[config.mk]
export PLATFORM = ihp-sg13g2
export DESIGN_NAME = if_stage
export DESIGN_NICKNAME = d
export VERILOG_FILES = /design/src/rtl/if_stage_pkg.sv /design/src/rtl/if_stage_if_id_reg.sv /design/src/rtl/if_stage.sv
export SDC_FILE = /design/constraint.sdc
export NUM_CORES = 1
export LEC_CHECK = 0
export ABC_AREA = 1
export BUFFER_PORTS_ARGS = -buffer_cell sg13g2_buf_4
export CORE_UTILIZATION = 45
export CTS_BUF_LIST = sg13g2_buf_16
export CTS_CLUSTER_DIAMETER = 40
export DETAILED_ROUTE_END_ITERATION = 8
export HOLD_SLACK_MARGIN = 0.12
export PLACE_DENSITY = 0.73
export SETUP_SLACK_MARGIN = 0.3
export SLEW_MARGIN = 10
export SYNTH_ARGS = -nofsm -noshare
export SYNTH_HDL_FRONTEND = slang
export SYNTH_SLANG_ARGS = --single-unit
[constraint.sdc]
create_clock -name clk -period 2.5 [get_ports clk]
set_input_delay 0.25 -clock clk [delete_from_list [all_inputs] [get_ports clk]]
set_output_delay 0.25 -clock clk [all_outputs]
set_load 0.02 [all_outputs]
[src/rtl/if_stage_pkg.sv]
// Shared CPU constants and helpers used by the fetch stage and its IF/ID register.
package if_stage_pkg;

    localparam logic [31:0] NOP_INSTR = 32'h0000_0013;
    localparam int unsigned PC_STEP   = 4;

    function automatic logic [15:0] sat_inc16(input logic [15:0] v);
        return (v == 16'hFFFF) ? v : v + 16'd1;
    endfunction

endpackage

[src/rtl/if_stage_if_id_reg.sv]
// IF/ID pipeline register: captures a fetched instruction, inserts a NOP bubble,
// or holds, and counts every valid instruction it delivers.
module if_id_reg
    import if_stage_pkg::*;
#(
    parameter int PC_WIDTH = 16
) (
    input  logic                clk,
    input  logic                rst_n,
    input  logic                load_i,
    input  logic                bubble_i,
    input  logic                hold_i,
    input  logic [31:0]         instr_i,
    input  logic [PC_WIDTH-1:0] pc_i,
    input  logic [PC_WIDTH-1:0] pc4_i,
    output logic [31:0]         instr_o,
    output logic [PC_WIDTH-1:0] pc_o,
    output logic [PC_WIDTH-1:0] pc4_o,
    output logic                valid_o,
    output logic [15:0]         count_o
);

    logic [31:0]         instr_q, instr_d;
    logic [PC_WIDTH-1:0] pc_q, pc_d;
    logic [PC_WIDTH-1:0] pc4_q, pc4_d;
    logic                valid_q, valid_d;
    logic [15:0]         count_q, count_d;

    // A bubble wins over hold; its PC fields keep their old values since valid=0.
    always_comb begin
        instr_d = instr_q;
        pc_d    = pc_q;
        pc4_d   = pc4_q;
        valid_d = valid_q;
        count_d = count_q;
        if (bubble_i) begin
            instr_d = NOP_INSTR;
            valid_d = 1'b0;
        end else if (load_i && !hold_i) begin
            instr_d = instr_i;
            pc_d    = pc_i;
            pc4_d   = pc4_i;
            valid_d = 1'b1;
            count_d = sat_inc16(count_q);
        end
    end

    always_ff @(posedge clk or negedge rst_n) begin
        if (!rst_n) begin
            instr_q <= NOP_INSTR;
            pc_q    <= '0;
            pc4_q   <= '0;
            valid_q <= 1'b0;
            count_q <= 16'd0;
        end else begin
            instr_q <= instr_d;
            pc_q    <= pc_d;
            pc4_q   <= pc4_d;
            valid_q <= valid_d;
            count_q <= count_d;
        end
    end

    assign instr_o = instr_q;
    assign pc_o    = pc_q;
    assign pc4_o   = pc4_q;
    assign valid_o = valid_q;
    assign count_o = count_q;

endmodule

[src/rtl/if_stage.sv]
// Instruction fetch stage: PC register with next-PC selection (advance, hold,
// redirect) feeding the IF/ID register; instruction memory sits outside.
module if_stage
    import if_stage_pkg::*;
#(
    parameter int                  PC_WIDTH = 16,
    parameter logic [PC_WIDTH-1:0] RESET_PC = '0
) (
    input  logic                clk,
    input  logic                rst_n,
    input  logic                stall,
    input  logic                redirect,
    input  logic [PC_WIDTH-1:0] redirect_pc,
    input  logic                flush,
    output logic [PC_WIDTH-1:0] im_pc,
    input  logic [31:0]         im_instr,
    output logic [31:0]         id_instr,
    output logic [PC_WIDTH-1:0] id_pc,
    output logic [PC_WIDTH-1:0] id_pc4,
    output logic                id_valid,
    output logic                misalign_err,
    output logic [15:0]         fetch_count
);

    logic [PC_WIDTH-1:0] pc_q, pc_d;
    logic [PC_WIDTH-1:0] pc_plus4;
    logic                misalign_q, misalign_d;
    logic                bubble;
    logic                load;

    assign pc_plus4 = pc_q + PC_WIDTH'(PC_STEP);
    assign bubble   = redirect | flush;
    assign load     = ~stall & ~bubble;

    // Redirect beats stall; the target is forced word-aligned.
    always_comb begin
        pc_d       = pc_q;
        misalign_d = misalign_q;
        if (redirect) begin
            pc_d = {redirect_pc[PC_WIDTH-1:2], 2'b00};
            if (redirect_pc[1:0] != 2'b00) begin
                misalign_d = 1'b1;
            end
        end else if (!stall) begin
            pc_d = pc_plus4;
        end
    end

    always_ff @(posedge clk or negedge rst_n) begin
        if (!rst_n) begin
            pc_q       <= RESET_PC;
            misalign_q <= 1'b0;
        end else begin
            pc_q       <= pc_d;
            misalign_q <= misalign_d;
        end
    end

    assign im_pc        = pc_q;
    assign misalign_err = misalign_q;

    if_id_reg #(
        .PC_WIDTH (PC_WIDTH)
    ) u_if_id_reg (
        .clk      (clk),
        .rst_n    (rst_n),
        .load_i   (load),
        .bubble_i (bubble),
        .hold_i   (stall),
        .instr_i  (im_instr),
        .pc_i     (pc_q),
        .pc4_i    (pc_plus4),
        .instr_o  (id_instr),
        .pc_o     (id_pc),
        .pc4_o    (id_pc4),
        .valid_o  (id_valid),
        .count_o  (fetch_count)
    );

endmodule

======== Word-level counts from Yosys, hierarchy flattened ========
Cells that the tools add are included.
word-level totals
  output and inout port bits .............. 98
  bits in registers ....................... 98
  input bits .............................. 53
operators by class
  $add $sub $neg .......................... 2
  reductions and logical operators ........ 7
  bitwise logic cells ..................... 5
  mux-type cells .......................... 6
  equality and inequality tests ........... 2
operator list
  cell                                                   count
  2-to-1 mux 32 bit                                      2
  2-to-1 mux 16 bit                                      2
  adder 16 x 1 -> 16 bit, second input constant          1
  adder 16 x 3 -> 16 bit, second input constant          1
  equality test 16 bit, second input constant            1
  AND reduction 2 bit                                    2
  nonzero test 2 bit                                     2
  inverter 1 bit                                         3
  AND reduction 3 bit                                    1
  2-to-1 mux 1 bit                                       2
  inequality test 2 x 1 -> 1 bit, second input constant  1
  AND 1 bit                                              1
  logical AND 1 bit                                      1
  zero test 1 bit                                        1
  OR 1 bit                                               1

======== Depth between registers and ports, before layout ========
Gate-level depths: netlist of run 1.
  word-level depth ........................ 6
  depth in mapped cells ................... 14
  depth with buffers taken out ............ 14

======== Modules after synthesis ========
A second synthesis of run 1 with hierarchy kept.
unflattened totals
  cell total of the unflattened synthesis .. 427
  area, all modules ....................... 7,828.6 sq um
modules (own cells, without submodules)
  module     area an instance (sq um)  cells each  seq. area each (sq um)  instances
  if_id_reg  6,210.7                   315         3,968.1                 1
  if_stage   1,618.0                   112         734.8                   1

======== Worst setup path before layout of run 1 ========
No wires, ideal clock.
  kind .................................... flip-flop to flip-flop
  from .................................... reg u_if_id_reg.count_q[0], in the netlist u_if_id_reg.count_o[0]
  to ...................................... reg u_if_id_reg.count_q[9], in the netlist u_if_id_reg.count_o[9]
  arrival ................................. 1.589 ns
  library setup time ...................... 0.120 ns
  stages on the path, launching flop included .. 11
  buffers on the path ..................... 1
  slack ................................... 0.791 ns
  path through ............................ dfrbpq_1 nand2_2 nor3_2 nand4_1 nor3_2 nand4_1 nor3_2 nand3_1 buf_4 nand3_1 nand2_1
on the way
  word-level cells in the longest chain between the ends .. 3
  elaborated cells on any way between the ends .. 4
  classes of those cells .................. add/sub (1); eq/ne (1); bitwise (1); reduce/logical (1)
ends and longest elaborated chain
  element                                                         RTL line                  source
  start, declared                                                 if_stage_if_id_reg.sv:27  logic [15:0] count_q, count_d;
  start signal, assigned                                          if_stage_if_id_reg.sv:60  count_q <= count_d;
  branches (longest 3 deep; another with adder 16 x 1 -> 16 bit)  n/a
Parallel ways; which one is timed is not known.
A chain may end at the register's enable or synchronous reset.

======== Worst setup path after layout of run 1 ========
  from .................................... reg u_if_id_reg.count_q[0], in the netlist u_if_id_reg.count_o[0]
  to ...................................... reg u_if_id_reg.count_q[1], in the netlist u_if_id_reg.count_o[1]
The elaborated chain is that of the path after synthesis.

==> results of run 1 <==
[cells by family (layout without fill, tap and decap cells)]
family,after synthesis,count (layout),share of synthesized area
buffers and inverters,83,267,0.0718
DFF,92,92,0.600
muxes,3,3,0.00725
other,1,6,0.000967
and+or+nand+nor,192,192,0.207
xor gates and xnor gates,11,11,0.0213
AOI/OAI and AO/OA,74,74,0.0909
[what timing repair did]
item,in CTS,in global routing
setup endpoints to repair,0,8
hold buffers,0,0
setup buffers,0,4
[through the flow]
step                      power, uW  std cells  utilization  hold WS, ns  cell area [sq um]
after global placement         2770        620        0.605        0.280               9710
after CTS                      4210        641        0.654        0.181              10500
after detailed placement       2770        620        0.605        0.281               9710
final                          4180        645        0.656        0.194              10500
after global routing           4300        645        0.656        0.182              10500
after floorplan                2470        461            -        0.272               7540
[how the worst min path moves through the flow]
| stage | start | endpoint | slack (ns) | cells after the start |
|---|---|---|---|---|
| after detailed placement | misalign_err$_DFFE_PN0P_ | misalign_err$_DFFE_PN0P_ | 0.28 | 1 |
| final | im_instr[0] | u_if_id_reg.instr_o[0]$_DFFE_PN1P_ | 0.19 | 2 |
| after CTS | im_instr[1] | u_if_id_reg.instr_o[1]$_DFFE_PN1P_ | 0.18 | 2 |
| after floorplan | u_if_id_reg.instr_o[0]$_DFFE_PN1P_ | u_if_id_reg.instr_o[0]$_DFFE_PN1P_ | 0.27 | 2 |
| after global routing | im_instr[0] | u_if_id_reg.instr_o[0]$_DFFE_PN1P_ | 0.18 | 2 |
| after global placement | misalign_err$_DFFE_PN0P_ | misalign_err$_DFFE_PN0P_ | 0.28 | 1 |
[area by class of cell]
cell class,instances,area (sq um)
Clock buffer,17,771
Clock inverter,4,21.8
Fill cell,761,5520
Inverter,56,305
Multi-Input combinational cell,280,2450
Sequential cell,92,4510
Tie cell,6,43.5
Timing Repair Buffer,190,2430
[state kept, by name, indices dropped and copies added (netlist names)]
register and cells:
misalign_err 1, u_if_id_reg.pc4_o 14, u_if_id_reg.valid_o 1, u_if_id_reg.instr_o 32, im_pc 14, u_if_id_reg.count_o 16, u_if_id_reg.pc_o 14
[layer usage]
layer / up-vias / global-route usage / wire [um]
Metal1: 1903 / - / -
Metal2: 1635 / 0.206 / 8770
Metal3: 58 / 0.136 / 7380
Metal4: 0 / 0 / 302
Metal5: - / 0 / 0
[report_power, final]
part,internal (uW),switching [uW]
Clock,985,441
Sequential,2180,75.9
Combinational,247,255
Total,3410,773
[cell usage in the layout (no fill, tap or decap), types with 4 or more instances in the layout]
cell	count
buf_1	44
o21ai_1	66
dfrbpq_1	92
a21oi_1	4
nor2b_1	8
buf_16	17
nand3_1	53
inv_1	60
tielo	6
xnor2_1	8
nor2_1	13
nand2_1	107
buf_4	144
==> impl_metrics.json, run 1 <==
{
  "n_antenna_cell": 0,
  "r2r-end": "u_if_id_reg.count_o[1]$_DFFE_PN0P_",
  "clk_path_buf_depth": 2,
  "end_kind": "flop",
  "syn_area_per_cell_sq_um": 16.5,
  "nWellTaps": 0,
  "arrival_ns": 2.06,
  "area_growth_pct": 40.3,
  "rows": 33,
  "die_w_um": 164,
  "r2r_slack_ns": 0.53,
  "synth-main-ff-cell": "dfrbpq_1",
  "synth_top_area_frac": 0.600,
  "startpoint": "u_if_id_reg.count_o[0]$_DFFE_PN0P_",
  "synth_common_cells": "nand2_1, dfrbpq_1, o21ai_1",
  "power_density_nw_per_um2": 397,
  "synthCells": 456,
  "ir_drop_uv": 5280,
  "nets": 696,
  "hp-class": "input port to flop",
  "ys_seq_area_frac": 0.600,
  "antenna_found_initial": 0,
  "grt_pass1_wl_um": 25400,
  "synthTopCellsByArea": "dfrbpq_1, nand2_1, o21ai_1",
  "cp_slowest_stage_delay_ns": 0.24,
  "period_share": 0.789,
  "ys_types": 23,
  "gr-total-overflow": 0,
  "path_cells": "nand2_2, nor3_2, nand4_1, nor3_2, nand4_1, buf_2, nor3_2, nand3_1, buf_1, nand3_1, nand2_1",
  "crit_fanout": 8,
  "fanout_violations": 1,
  "cp.required_ns": 2.59,
  "critical-path-top-delay-family": "simple AND/OR/NAND/NOR gates",
  "finClkSkew_ns": 0.00462,
  "cts-root-buf": "buf_16",
  "clock_latency_ns": 0.21,
  "rsz0062_at_grt": "no",
  "crit_buf_inv": 2,
  "hold_viol_final": 0,
  "hpwlAfterDp_um": 13100,
  "drv_cap": 0,
  "ant_nets": 0,
  "worst_setup_path_start_kind": "flop",
  "ys_seq_elements": 92,
  "drive_gt1_frac": 0.260,
  "drt-total-wl_um": 16500,
  "final-setup-viol-count": 0,
  "violations": "fanout limit",
  "cts_buffers": 17,
  "vias": 3596,
  "drc": 0,
  "die_h_um": 164,
  "finalWeightedCongestion": 0.533,
  "post_cts_resized": 0,
  "cpMaxStageDelayCell": "nand3_1",
  "viasPerCell": 5.58,
  "cp_num_cells": 11,
  "path_clk_slew_ns": 0.02,
  "wire_per_inst_um": 25.5,
  "io_buffer_count": 144,
  "relSlewSlack": 0.856,
  "pin_count": 151,
  "grt_pass1_vias": 3788,
  "fp.coreArea_sq_um": 16000,
  "tritoncts": "built",
  "dp_worst_setup_slack_ns": 0.484,
  "maxSlewViolCount": 0,
  "worst_slack_ns": 0.528,
  "min_period_ns": 1.97,
  "drt_iter0_drc": 166,
  "critPathCapture": "u_if_id_reg.count_o[1]$_DFFE_PN0P_",
  "post-synth-top-count-cell": "nand2_1",
  "cts_max_level": 4,
  "status": "finished, violations left",
  "max_slew.worst_pin.slew_ns": 0.362,
  "synth_top_area_cell": "dfrbpq_1",
  "die_area_sq_um": 26900,
  "fmax_mhz": 507,
  "grt_max_degree": 17,
  "critPathKind": "flop to flop",
  "grt_usage": 0.0836,
  "worstReg2RegStart": "u_if_id_reg.count_o[0]$_DFFE_PN0P_",
  "first_pass_iters": 4,
  "crit_top_cell": "nor3_2",
  "setup_tns_ns": 0,
  "clock_sinks": 92,
  "synth_area_sq_um": 7510,
  "reg2reg_depth": 11,
  "p_leak_uw": 0.438,
  "start_util": 0.468,
  "synth_warnings": 1
}
No activity file was read; power rests on OpenSTA's default activity.
==> run 2, diff against run 1 <==
--- a/config.mk
+++ b/config.mk
@@ -12,7 +12,7 @@
 export CTS_CLUSTER_DIAMETER = 40
 export DETAILED_ROUTE_END_ITERATION = 8
 export HOLD_SLACK_MARGIN = 0.12
-export PLACE_DENSITY = 0.73
+export PLACE_DENSITY = 0.76
 export SETUP_SLACK_MARGIN = 0.3
 export SLEW_MARGIN = 10
 export SYNTH_ARGS = -nofsm -noshare
==> constraint.sdc (replaced) <==
create_clock -name clk -period 1.6 [get_ports clk]
set_input_delay 0.16 -clock clk [delete_from_list [all_inputs] [get_ports clk]]
set_output_delay 0.16 -clock clk [all_outputs]
set_load 0.02 [all_outputs]
==> run 2 against run 1 <==
Effect of this change:
- the flow still finishes with violations (fanout limit)
- die area unchanged
- largest power group unchanged
- utilization up 7.9 points
- first-iteration DRC count up 81%
==> impl_metrics.json, run 2 (same netlist as run 1, synthesis figures left out) <==
{
  "power_density_nw_per_um2": 574,
  "die_area_sq_um": 26900,
  "r2r_slack_ns": 0.03,
  "drv_cap": 0,
  "drt_iter0_drc": 301,
  "clockPowerShare": 0.341,
  "critPathKind": "flop to flop",
  "internal_power_uw": 5440,
  "fmax_mhz": 638,
  "arrival_ns": 1.66,
  "final_common_cell": "buf_4",
  "finalWeightedCongestion": 0.532,
  "total_power_uw": 6770,
  "nets": 808,
  "max_slew.worst_pin.slew_ns": 0.340,
  "ir_drop_uv": 11700,
  "die_h_um": 164,
  "hp-class": "input port to flop",
  "start_util": 0.468,
  "fp.coreArea_sq_um": 16000,
  "clk_path_buf_depth": 2,
  "hpwlAfterDp_um": 13600,
  "n_antenna_cell": 0,
  "end_kind": "flop",
  "startpoint": "u_if_id_reg.count_o[2]$_DFFE_PN0P_",
  "fanout_violations": 1,
  "grt_usage": 0.101,
  "switchingPower_uw": 1330,
  "die_w_um": 164,
  "cp.required_ns": 1.69,
  "viasPerCell": 5.55,
  "wl_metal3_um": 8140,
  "gr-total-overflow": 0,
  "io_buffer_count": 144,
  "worst_setup_path_start_kind": "flop",
  "p_comb_frac": 0.139,
  "pin_count": 151,
  "final-setup-viol-count": 0,
  "grt_pass1_wl_um": 30400,
  "maxSlewViolCount": 0,
  "cts_max_level": 4,
  "period_share": 0.980,
  "whs_ns": 0.124,
  "crit_fanout": 4,
  "violations": "fanout limit",
  "ant_nets": 0,
  "cts_buffers": 17,
  "grt_pass1_vias": 4318,
  "wl_metal2_um": 11500,
  "path_clk_slew_ns": 0.03,
  "worstReg2RegStart": "u_if_id_reg.count_o[2]$_DFFE_PN0P_",
  "wire_per_inst_um": 26.4,
  "first_pass_iters": 4,
  "dp_worst_setup_slack_ns": 0.0308,
  "hold_viol_final": 0,
  "stdcell_count": 768,
  "relSlewSlack": 0.865,
  "rsz0062_at_grt": "yes",
  "clock_latency_ns": 0.21,
  "fin_util": 0.735,
  "pwr-share-seq": 0.520,
  "routed.top_layer": "Metal5",
  "r2r-end": "u_if_id_reg.count_o[8]$_DFFE_PN0P_",
  "p_leak_uw": 0.385,
  "antenna_found_initial": 0,
  "status": "finished, violations left",
  "rows": 33,
  "switching_share": 0.196,
  "vias": 4261,
  "wl_metal4_um": 554,
  "nWellTaps": 0,
  "min_period_ns": 1.57,
  "grt_max_degree": 17,
  "drc": 0,
  "area_growth_pct": 57.1,
  "place_inst": 633,
  "largest_register_ffs": 32,
  "drive_gt1_frac": 0.263,
  "fill_cells": 643,
  "clock_sinks": 92,
  "cts-root-buf": "buf_16",
  "critPathCapture": "u_if_id_reg.count_o[8]$_DFFE_PN0P_",
  "tritoncts": "built",
  "reg2reg_depth": 14,
  "worst_slack_ns": 0.0324,
  "drt-total-wl_um": 20200,
  "final_cell_mix": "buf_4, buf_1, nand2_1",
  "finClkSkew_ns": 0.00428
}
==> run 2: metal layers <==
layer / vias to the layer above / track usage
Metal1: 2149 / -
Metal2: 2002 / 0.271
Metal3: 108 / 0.148
Metal4: 2 / 0
Metal5: - / 0
==> run 2: power by group through the flow <==
stage / Clock, uW / Sequential, uW / Combinational [uW]
finish: 2310 / 3520 / 938
floorplan: 0 / 3650 / 219
global route: 2430 / 3540 / 1010
CTS: 2320 / 3520 / 892
detailed placement: 0 / 3550 / 804
global placement: 0 / 3540 / 789
==> run 2: what timing repair did <==
action	in CTS	in global routing
pin swaps	9	17
setup buffers	53	21
gates cloned	0	0
hold endpoints to repair	28	0
setup endpoints to repair	25	38
gates resized for setup	10	15
hold buffers	29	0
==> run 2: stage by stage <==
step / setup TNS [ns] / cell area (sq um)
after global placement: 0 / 9850
after CTS: 0 / 11600
after floorplan: -0.897 / 7590
after detailed placement: 0 / 9850
after global routing: -0.107 / 11800
final: 0 / 11800
==> run 2: worst min-delay path by stage <==
stage / from / end / slack (ns) / depth (start not counted)
global route: flush / u_if_id_reg.pc4_o[6]$_DFFE_PN0P_ / 0.12 / 2
CTS: im_instr[23] / u_if_id_reg.instr_o[23]$_DFFE_PN0P_ / 0.12 / 3
detailed placement: u_if_id_reg.pc_o[13]$_DFFE_PN0P_ / u_if_id_reg.pc_o[13]$_DFFE_PN0P_ / 0.28 / 2
floorplan: flush / u_if_id_reg.pc4_o[4]$_DFFE_PN0P_ / 0.24 / 1
global placement: misalign_err$_DFFE_PN0P_ / misalign_err$_DFFE_PN0P_ / 0.28 / 1
finish: im_instr[23] / u_if_id_reg.instr_o[23]$_DFFE_PN0P_ / 0.12 / 3
==> run 2: worst max-delay path, cell delays in order, from the launching register on <==
cell	delay, ns
dfrbpq_2	0.20
inv_2	0.04
nor3_2	0.09
nand4_1	0.15
buf_1	0.11
buf_1	0.08
buf_1	0.07
buf_1	0.06
buf_1	0.07
buf_1	0.07
buf_2	0.08
o21ai_1	0.13
nor2b_1	0.15
nand3_1	0.11
nand2_1	0.05
==> run 2: final cells by class <==
type                    count  area, sq um  share of cell area
clock buffers              17          771              0.0654
clock inverters            15         81.6             0.00692
inverters                  56          314              0.0266
multi-input cells         280         2510               0.213
flip-flops and latches     92         4520               0.383
tie cells                   6         43.5             0.00369
repair buffers            302         3550               0.301
==> run 3, diff against run 2 <==
--- a/config.mk
+++ b/config.mk
@@ -6,7 +6,7 @@
 export NUM_CORES = 1
 export LEC_CHECK = 0
 export ABC_AREA = 1
-export BUFFER_PORTS_ARGS = -buffer_cell sg13g2_buf_4
+export BUFFER_PORTS_ARGS = -buffer_cell sg13g2_buf_2
 export CORE_UTILIZATION = 45
 export CTS_BUF_LIST = sg13g2_buf_16
 export CTS_CLUSTER_DIAMETER = 40
==> run 3 against run 2 <==
Effect of this change:
- the flow still finishes with violations (fanout limit)
- maximum frequency down 0.50%
- critical path depth down 3
- clock power about the same
- setup slack worse by 0.0079 ns
- utilization down 5.8 points
- combinational power down 12%
- flip-flop and latch count unchanged
- sequential power about the same
==> impl_metrics.json, run 3 (same netlist as run 1, synthesis figures left out) <==
{
  "worst_setup_path_start_kind": "flop",
  "dp_worst_setup_slack_ns": 0.0236,
  "startpoint": "u_if_id_reg.count_o[0]$_DFFE_PN0P_",
  "finalWeightedCongestion": 0.528,
  "min_period_ns": 1.58,
  "whs_ns": 0.148,
  "grt_pass1_wl_um": 28700,
  "drt_iter0_drc": 238,
  "finClkSkew_ns": 0.00531,
  "hp-start": "redirect_pc[8]",
  "final-setup-viol-count": 0,
  "wl_metal4_um": 561,
  "status": "finished, violations left",
  "path_cells": "nand2_2, nor3_2, nand4_1, nor3_2, nand4_1, buf_2, nor3_2, nand3_1, buf_2, nand3_1, nand2_1",
  "max_slew.worst_pin.slew_ns": 0.325,
  "arrival_ns": 1.67,
  "hp-class": "input port to flop",
  "drc": 0,
  "critPathKind": "flop to flop",
  "cp_slowest_stage_delay_ns": 0.19,
  "start_util": 0.468,
  "cp.required_ns": 1.69,
  "end_kind": "flop",
  "switchingPower_uw": 1320,
  "p_comb_frac": 0.124,
  "critical-path-top-delay-family": "simple AND/OR/NAND/NOR gates",
  "fanout_violations": 1,
  "ir_drop_uv": 16000,
  "crit_buf_inv": 2,
  "clock_latency_ns": 0.21,
  "drive_gt1_frac": 0.273,
  "worst_slack_ns": 0.0245,
  "place_inst": 630,
  "hpwlAfterDp_um": 13200,
  "stdcell_count": 751,
  "final_cell_mix": "buf_2, nand2_1, buf_1",
  "cts_max_level": 4,
  "period_share": 0.985,
  "crit_top_cell": "nor3_2",
  "clockPowerShare": 0.348,
  "pwr-share-seq": 0.527,
  "n_antenna_cell": 0,
  "nWellTaps": 0,
  "tritoncts": "built",
  "path_clk_slew_ns": 0.03,
  "cts-root-buf": "buf_16",
  "hold_viol_final": 0,
  "clock_sinks": 92,
  "crit_fanout": 8,
  "antenna_found_initial": 0,
  "grt_max_degree": 17,
  "cp_num_cells": 11,
  "final_common_cell": "buf_2",
  "maxSlewViolCount": 0,
  "grt_pass1_vias": 4159,
  "gr-total-overflow": 0,
  "die_w_um": 164,
  "ant_nets": 0,
  "grt_usage": 0.0949,
  "fp.coreArea_sq_um": 16000,
  "power_density_nw_per_um2": 611,
  "drv_cap": 0,
  "rows": 33,
  "vias": 4062,
  "worstReg2RegStart": "u_if_id_reg.count_o[0]$_DFFE_PN0P_",
  "first_pass_iters": 4,
  "drt-total-wl_um": 19100,
  "nets": 791,
  "total_power_uw": 6640,
  "area_growth_pct": 44.8,
  "internal_power_uw": 5330,
  "wire_per_inst_um": 25.5,
  "io_buffer_count": 144,
  "r2r_slack_ns": 0.02,
  "switching_share": 0.198,
  "largest_register_ffs": 32,
  "rsz0062_at_grt": "yes",
  "cts_buffers": 17,
  "fmax_mhz": 635,
  "relSlewSlack": 0.870,
  "cpMaxStageDelayCell": "dfrbpq_2",
  "clk_path_buf_depth": 2,
  "wl_metal3_um": 8000,
  "reg2reg_depth": 11,
  "die_h_um": 164,
  "p_leak_uw": 0.413,
  "die_area_sq_um": 26900,
  "violations": "fanout limit",
  "viasPerCell": 5.41,
  "wl_metal2_um": 10600,
  "pin_count": 151,
  "hold_depth": 3
}
## run 3: routing by layer
layer | up-vias | part of all wire | GRT usage
Metal1 | 2099 | - | -
Metal4 | 0 | 0.029 | 0.00153
Metal2 | 1871 | 0.55 | 0.246
Metal3 | 92 | 0.42 | 0.144
Metal5 | - | 0 | 0
## run 3: worst paths after layout
| check | endpoint |
|---|---|
| max in group asynchronous | u_if_id_reg.pc_o[12]$_DFFE_PN0P_ |
| min in group asynchronous | u_if_id_reg.pc_o[4]$_DFFE_PN0P_ |
| worst max register to register | u_if_id_reg.count_o[0]$_DFFE_PN0P_ |
| worst max-delay path | u_if_id_reg.count_o[0]$_DFFE_PN0P_ |
| worst min register to register | misalign_err$_DFFE_PN0P_ |
| worst min-delay path | im_pc[8]$_DFFE_PN0P_ |
## run 3: power groups by stage
| stage | logic [uW] | registers (uW) | clock network (uW) |
|---|---|---|---|
| final | 827 | 3500 | 2310 |
| after global placement | 681 | 3520 | 0 |
| after global routing | 902 | 3520 | 2440 |
| after floorplan | 219 | 3650 | 0 |
| after detailed placement | 689 | 3530 | 0 |
| after CTS | 790 | 3500 | 2340 |
## run 3: timing repair
| item | in CTS | in global routing |
|---|---|---|
| hold endpoints to repair | 29 | 0 |
| endpoints found under the setup margin | 24 | 27 |
| setup buffers | 39 | 21 |
| hold buffers | 29 | 0 |
| pin swaps | 13 | 20 |
| gates resized for setup | 7 | 11 |
## run 3: metrics by stage
stage          area, sq um  setup TNS, ns   util
5_1_grt              10900         -0.361  0.677
3_5_place_dp          9060              0  0.565
3_3_place_gp          9060              0  0.565
2_1_floorplan         7590         -0.897      -
4_1_cts              10700              0  0.666
6_report             10900              0  0.677
## run 3: tightest hold or removal path, cell delays in order
cell     delay [ns]
buf_2          0.06
nand2_1        0.03
nand3_1        0.07
## run 3: cell type report
class,instances,area (sq um)
multi-input cells,280,2510
tie cells,6,43.5
clock inverters,15,81.6
flip-flops and latches,92,4520
fillers,748,5180
clock buffers,17,771
inverters,56,307
repair buffers,285,2640
